[src/rtl/snoop_bus_arbiter_if.sv]
// Bus bundle between the snoop arbiter and its caches/memory.
// slave = arbiter side, master = caches/memory side.
interface snoop_bus_arbiter_if;
  logic [8:0] req1;
  logic [8:0] req2;
  logic [8:0] req3;
  logic [8:0] memOut;
  logic [8:0] bus;
  logic [2:0] grant;
  logic       busy;
  logic       timeout_err;

  modport slave (
    input  req1, req2, req3, memOut,
    output bus, grant, busy, timeout_err
  );

  modport master (
    output req1, req2, req3, memOut,
    input  bus, grant, busy, timeout_err
  );
endinterface

[src/rtl/snoop_bus_arbiter.sv]
// Round-robin snoop bus arbiter for three caches plus a memory reply path.
// Optional memory-wait timeout (ERR state) enabled by macro ARB_TIMEOUT_EN.
//
// state    | meaning
// IDLE     | no transaction, looking for a pending request
// GRANT    | winner's word broadcast for one cycle
// WAIT_MEM | miss outstanding, waiting for a valid memOut
// RESP     | memory reply broadcast for one cycle
// ERR      | memory wait expired (ARB_TIMEOUT_EN only), one cycle
module snoop_bus_arbiter #(
  parameter int         TIMEOUT = 15,
  parameter logic [1:0] MEM_ID  = 2'b00
) (
  input logic           clock,
  input logic           reset,
  snoop_bus_arbiter_if.slave bif
);

  if (TIMEOUT < 1 || TIMEOUT > 255) begin : g_timeout_range_bad
    $error("snoop_bus_arbiter: TIMEOUT must be 1..255");
  end

  localparam logic [2:0] S_IDLE  = 3'd0;
  localparam logic [2:0] S_GRANT = 3'd1;
  localparam logic [2:0] S_WAIT  = 3'd2;
  localparam logic [2:0] S_RESP  = 3'd3;
`ifdef ARB_TIMEOUT_EN
  localparam logic [2:0] S_ERR   = 3'd4;
  localparam logic [7:0] TC_LOAD = 8'(TIMEOUT - 1);
  logic [7:0] wait_cnt;
`endif

  logic [2:0] state;
  logic [1:0] ptr;
  logic [1:0] win;
  logic [1:0] word_op;
  logic [4:0] word_addr;
  logic [1:0] mem_op;
  logic [4:0] mem_addr;

  logic [3:0] pend;
  logic [1:0] pick;
  logic [1:0] idx;
  logic [8:0] pick_word;
  logic       mem_vld;

  function automatic logic [1:0] wrap3(input logic [2:0] v);
    return (v >= 3'd3) ? 2'(v - 3'd3) : v[1:0];
  endfunction

  // Scan from ptr+2 down to ptr so the pointer position wins last.
  always_comb begin
    pend = {1'b0, bif.req3[8:7] != 2'b00, bif.req2[8:7] != 2'b00,
            bif.req1[8:7] != 2'b00};
    pick = ptr;
    idx  = ptr;
    for (int k = 2; k >= 0; k--) begin
      idx = wrap3({1'b0, ptr} + 3'(k));
      if (pend[idx]) pick = idx;
    end
    case (pick)
      2'd0:    pick_word = bif.req1;
      2'd1:    pick_word = bif.req2;
      default: pick_word = bif.req3;
    endcase
  end

  assign mem_vld = bif.memOut[8:7] != 2'b00;

  always_ff @(posedge clock or posedge reset) begin
    if (reset) begin
      state     <= S_IDLE;
      ptr       <= 2'd0;
      win       <= 2'd0;
      word_op   <= 2'b00;
      word_addr <= 5'd0;
      mem_op    <= 2'b00;
      mem_addr  <= 5'd0;
`ifdef ARB_TIMEOUT_EN
      wait_cnt  <= 8'd0;
`endif
    end else begin
      case (state)
        S_IDLE: begin
          if (|pend) begin
            win       <= pick;
            word_op   <= pick_word[8:7];
            word_addr <= pick_word[4:0];
            state     <= S_GRANT;
          end
        end
        S_GRANT: begin
          ptr   <= (win == 2'd2) ? 2'd0 : win + 2'd1;
          state <= (word_op == 2'b11) ? S_IDLE : S_WAIT;
`ifdef ARB_TIMEOUT_EN
          wait_cnt <= TC_LOAD;
`endif
        end
        S_WAIT: begin
          if (mem_vld) begin
            mem_op   <= bif.memOut[8:7];
            mem_addr <= bif.memOut[4:0];
            state    <= S_RESP;
          end
`ifdef ARB_TIMEOUT_EN
          else if (wait_cnt == 8'd0) begin
            state <= S_ERR;
          end else begin
            wait_cnt <= wait_cnt - 8'd1;
          end
`endif
        end
        default: state <= S_IDLE;
      endcase
    end
  end

  always_comb begin
    bif.bus   = 9'h000;
    bif.grant = 3'b000;
    case (state)
      S_GRANT: begin
        bif.bus   = {word_op, win + 2'd1, word_addr};
        bif.grant = 3'b001 << win;
      end
      S_WAIT:  bif.grant = 3'b001 << win;
      S_RESP:  bif.bus   = {mem_op, MEM_ID, mem_addr};
      default: ;
    endcase
  end

  assign bif.busy = state != S_IDLE;
`ifdef ARB_TIMEOUT_EN
  assign bif.timeout_err = state == S_ERR;
`else
  assign bif.timeout_err = 1'b0;
`endif

endmodule

[src/flat_wrapper.sv]
// flat-port wrapper written by rule: the top's interface ports become plain ports
module snoop_bus_arbiter_flat 
#(
  parameter int         TIMEOUT = 15,
  parameter logic [1:0] MEM_ID  = 2'b00
)
  (clock, reset, bif_req1, bif_req2, bif_req3, bif_memOut, bif_bus, bif_grant, bif_busy, bif_timeout_err);
  snoop_bus_arbiter_if bif_i ();
  input logic clock;
  input logic reset;
  input wire logic [$bits(bif_i.req1)-1:0] bif_req1;
  input wire logic [$bits(bif_i.req2)-1:0] bif_req2;
  input wire logic [$bits(bif_i.req3)-1:0] bif_req3;
  input wire logic [$bits(bif_i.memOut)-1:0] bif_memOut;
  output wire logic [$bits(bif_i.bus)-1:0] bif_bus;
  output wire logic [$bits(bif_i.grant)-1:0] bif_grant;
  output wire logic [$bits(bif_i.busy)-1:0] bif_busy;
  output wire logic [$bits(bif_i.timeout_err)-1:0] bif_timeout_err;
  assign bif_i.req1 = bif_req1;
  assign bif_i.req2 = bif_req2;
  assign bif_i.req3 = bif_req3;
  assign bif_i.memOut = bif_memOut;
  assign bif_bus = bif_i.bus;
  assign bif_grant = bif_i.grant;
  assign bif_busy = bif_i.busy;
  assign bif_timeout_err = bif_i.timeout_err;
  snoop_bus_arbiter #(.TIMEOUT(TIMEOUT), .MEM_ID(MEM_ID)) u_core (.clock(clock), .reset(reset), .bif(bif_i));
endmodule
[config.mk]
export PLATFORM = asap7
export DESIGN_NAME = snoop_bus_arbiter_flat
export DESIGN_NICKNAME = d
export VERILOG_FILES = /design/src/rtl/snoop_bus_arbiter_if.sv /design/src/rtl/snoop_bus_arbiter.sv /design/src/flat_wrapper.sv
export SDC_FILE = /design/constraint.sdc
export NUM_CORES = 1
export LEC_CHECK = 0
export BUFFER_PORTS_ARGS = -buffer_cell BUFx2_ASAP7_75t_R
export CAP_MARGIN = 20
export CORE_MARGIN = 2
export CORE_UTILIZATION = 50
export CORNER = TC
export CTS_CLUSTER_DIAMETER = 50
export CTS_CLUSTER_SIZE = 40
export DETAILED_ROUTE_END_ITERATION = 8
export GPL_TIMING_DRIVEN = 0
export PLACE_DENSITY = 0.84
export SYNTH_ARGS = -nofsm -noshare
export SYNTH_HDL_FRONTEND = slang
export SYNTH_SLANG_ARGS = --single-unit
[constraint.sdc]
# times in ps, capacitances in fF
create_clock -name clock -period 690 [get_ports clock]
set_input_delay 103.5 -clock clock [delete_from_list [all_inputs] [get_ports clock]]
set_output_delay 103.5 -clock clock [all_outputs]
set_load 5 [all_outputs]
Word level (Yosys, flattened, before mapping)
Cells that the tools add are included.
Cells by class
  shifts and indexed selects: 1
  order comparisons: 6
  reductions and logical operators: 12
  muxes and demuxes: 20
  eq/ne operators: 8
  $add $sub $neg: 6
Operators by type and width (count)
  case mux 9 bit (2 select lines): 2
  two-way mux 2 bit: 8
  less-than comparator 2 x 3 -> 1 bit (second input constant): 3
  two-way mux 3 bit: 3
  case mux 3 bit (3 select lines): 1
  nonzero test 2 bit: 4
  binary-select mux 1 bit (select 2 bit): 3
  == test 3 x 2 -> 1 bit (second input constant): 2
  greater-or-equal comparator 3 x 2 -> 1 bit (second input constant): 2
  AND reduction 2 bit: 3
  subtractor 2 bit (second input constant): 3
  == test 2 bit (second input constant): 2
  inequality test 2 x 1 -> 1 bit (second input constant): 2
  adder 2 x 1 -> 3 bit (second input constant): 1
  adder 2 x 2 -> 3 bit (second input constant): 1
  == test 3 x 1 -> 1 bit (second input constant): 1
  zero test 3 bit: 1
  two-way mux 1 bit: 3
  nonzero test 3 bit: 1
  OR reduction 3 bit: 1
  << shifter 1 x 2 -> 3 bit (first input constant): 1
  adder 2 x 1 -> 2 bit (second input constant): 1
  == test 2 x 1 -> 1 bit (second input constant): 1
  greater-or-equal comparator 2 bit (second input constant): 1
  2 further kinds: 2
Word-level totals
  register bits: 21
  input bits: 38
  logic and storage cells: 60

Logic depth before layout (Yosys ltp)
  word-level depth: 10
  mapped depth: 7

Least setup slack after synthesis
OpenSTA, ideal clock, no wires.
  path type: reg2out
  from: register u_core.state[1]
  to: output bif_grant[0]
  setup slack: 379.1 ps
  data arrival time: 207.4 ps
  cell stages (with the launch flop): 6
  cells stage by stage: DFFASRHQNx1 > BUFx2 > INVx1 > AND2x2 > OR2x2 > AND3x1
Between the ends
  word-level cells in the longest chain between the ends: 3
Ends and longest elaborated chain
  from (decl): RTL line snoop_bus_arbiter.sv:33  | logic [2:0] state;
  from (signal assigned): RTL line snoop_bus_arbiter.sv:94  | state <= (word_op == 2'b11) ? S_IDLE : S_WAIT;
  == test 3 x 1 -> 1 bit / == test 3 x 2 -> 1 bit (equally long branches): RTL line snoop_bus_arbiter.sv:121  | case (state)
  OR reduction 2 bit (no source line) *
  two-way mux 3 bit *
  to (decl): RTL line flat_wrapper.sv:16  | output wire logic [$bits(bif_i.grant)-1:0] bif_grant;
Mark *: on every way between the ends. The rest lies on a longest branch, timed or not.

Final worst setup path
  from: register u_core.state[1]
  to: output bif_grant[1]
The elaborated chain is that of the path after synthesis.

==> results.txt <==
Outcome: complete, no violations
# IOs: 52
Post-Syn Instances: 153
Final Core Density: 0.6920
Storage cell area: 7.582 um2
Fmax: 2548 MHz
DRT Pass-1 Iters: 2
Register area share after synthesis: 0.3738
Detail Route Antenna Nets: 0
Grt total ovfl: 0
Worst-Margin Slew: 166.8 ps
Post-CTS sizing: 0
Arrival time worst endpoint: 289 ps
Cell Pwr Density: 10340 nW/um2
Final period demand of the worst path: 392.4 ps
IO Port Bufs: 42
Clock-pin slew of the registers on the worst-case setup and hold paths: 37 ps
Cell depth of the worst setup path: 6
Post-Syn Area: 20.28 um2
R2R depth: 7
Yosys warns: 1
Post-route clock period utilization: 0.5687
Worst vdd ir: 2.701 mV
Largest net degree at the start of global routing: 21
Crit path max fanout: 10
Global Route Usage Sum: 0.05080
Flops & latches, synth: 20
CP startpoint kind: flop
Commonest non-fill, non-tap cell in the layout: BUFx2
DIE WIDTH: 10.37 um
Area contributors post-synth: DFFASRHQNx1, NAND2x1, AOI22x1
Starting DRT DRC Count: 31
Slew Viols, Final: 0
Setup_tns: 0 ps
Die height: 10.37 um
Setup Buffers After CTS: 0
Die area: 107.5 um2
H-tree Lvls: 1
Vias in the first global route: 1527
Crit end category: primary output
Floorplan row count: 22
Vias: 1620
Hold Crit Class: reg -> reg
Non-Filler Instances: 262
CTS tree: built
Clock buffer depth: 2
Latest clock arrival within the worst-skew pair: 47 ps
Power, Total: 0.2662 mW
Setup ws final: 297.6 ps
WHS Path Cells: 1
Top cell type by total area after synthesis: DFFASRHQNx1
Core Area: 37.21 um2
Sequence of cells on the critical path: BUFx2, INVx1, AND2x2, OR2x2, AND3x1, BUFx2
Fin nets: 257
CTS buffer count: 3
Max-Cap Viols: 0
DRC viols: 0
GPL Wtd Cong: 0.5159
Area grow syn2layout: 26.96%
Post-Route WL: 451 um
Layout cell share with drive strength beyond 1: 0.4266
CP max stage delay: 67 ps
Commonest non-fill, non-tap cells in the layout: BUFx2, INVx1, DFFASRHQNx1, TIEHIx1, NAND2x1
Post-DP HPWL: 384.1 um
Hold Vio Cnt, Final: 0
Yosys top cell area share: 0.3738
Setup Skew: 4.589 ps
ANT cells: 0
CP max-delay cell: DFFASRHQNx1
Initial Util: 0.5451
Critical setup path kind: reg -> out
Worst Path Buf+Inv: 3
Multi-input logic area: 10.47 um2
Placed Cells incl. Taps: 258
Num Clock Sinks: 20
Clk root buf: BUFx2
Kind of cell adding the most delay to the critical path: simple AND/OR/NAND/NOR gates
WP data required: 587 ps
Place WS: 355.3 ps
Final setup viols: 0
First-pass GRT wire length: 728 um
Unrepaired setup endpoints after global routing: false
Fillers: 216
Crit path top cell by count: BUFx2
Leakage power of the design: 17.62 nW
Slew headroom: 0.4786
# hold bufs at CTS: 0
Post-synthesis area per instance: 0.1326 um2
Wire length per cell: 1.721 um
Drt via density: 6.183
Synth cell types: 26
## metrics by stage
stage / hold slack [ps] / area, um2
floorplan: 55.93 / 21.11
global placement: 59.33 / 25.46
detailed placement: 59.32 / 25.46
CTS: 57.44 / 25.75
global route: 58.92 / 25.75
finish: 57.03 / 25.75
## cells in the mapped netlist (all sizes together)
library cell	instances
AND2	3
AO21	8
NOR2	3
OR2	6
OR4	2
AND3	6
DFFASRHQN	20
OAI22	2
XOR2	1
OAI21	5
OA211	11
NAND2	17
OA21	14
AOI21	3
TIEHI	1
AO22	3
AOI22	10
AO221	1
BUF	12
TIELO	1
AO32	1
OR3	3
INV	20
## where the power goes
part | leakage, nW | total [mW] | internal, mW | switching [mW]
Sequential | 3.63 | 0.0758 | 0.0603 | 0.0155
Clock | 0.281 | 0.0162 | 0.00513 | 0.0110
Combinational | 13.7 | 0.174 | 0.0821 | 0.0921
Total | 17.6 | 0.266 | 0.148 | 0.119
## worst reg2reg max path: cells and delay by family, from the launching register on
family / cells / stage delay (ps)
simple gates: 2 / 51
buf+inv: 3 / 98
compound gates: 2 / 45
flops: 1 / 67
## routing by layer
| metal | global-route usage | wire length, um | up-vias |
|---|---|---|---|
| M6 | 0 | 0 | 0 |
| M1 | - | - | 634 |
| M4 | 0.01587 | 36 | 23 |
| M3 | 0.09705 | 213 | 94 |
| M5 | 0.02730 | 27 | 0 |
| M7 | 0 | 0 | - |
| M2 | 0.1081 | 173 | 869 |
## state kept, by name, summed over array words and instances (netlist names)
register / cells
u_core.word_op: 2
u_core.win: 2
u_core.ptr: 2
u_core.mem_op: 2
u_core.mem_addr: 5
u_core.state: 2
u_core.word_addr: 5
## area by class of cell
type / instances / area share
tap: 44 / 0.04983
clock buffer: 3 / 0.008494
buffer: 12 / 0.04926
timing repair buffer: 42 / 0.1189
clock inverter: 1 / 0.002831
multi-input combinational: 99 / 0.4066
sequential: 20 / 0.2945
inverter: 20 / 0.03398
tie: 21 / 0.03567
## cells by family after synthesis
| logic type | Yosys count | synth area share |
|---|---|---|
| other cells | 2 | 0.004313 |
| simple gates | 40 | 0.1754 |
| buf+inv | 32 | 0.1057 |
| flops | 20 | 0.3738 |
| compound gates | 58 | 0.3329 |
| xor+xnor | 1 | 0.007908 |
## worst paths after layout
| check | from | end | slack, ps |
|---|---|---|---|
| worst max-delay path | u_core.state[1] | bif_grant[1] | 298 |
| worst min-delay path | u_core.word_addr[3] | u_core.word_addr[3] | 57 |
| worst max register to register | u_core.state[1] | u_core.mem_addr[4] | 414 |
| worst min register to register | u_core.word_addr[3] | u_core.word_addr[3] | 57 |
| max in group asynchronous | reset | u_core.word_addr[4] | 569 |
| min in group asynchronous | reset | u_core.mem_addr[2] | 91 |
No activity file was read; power rests on OpenSTA's default activity.
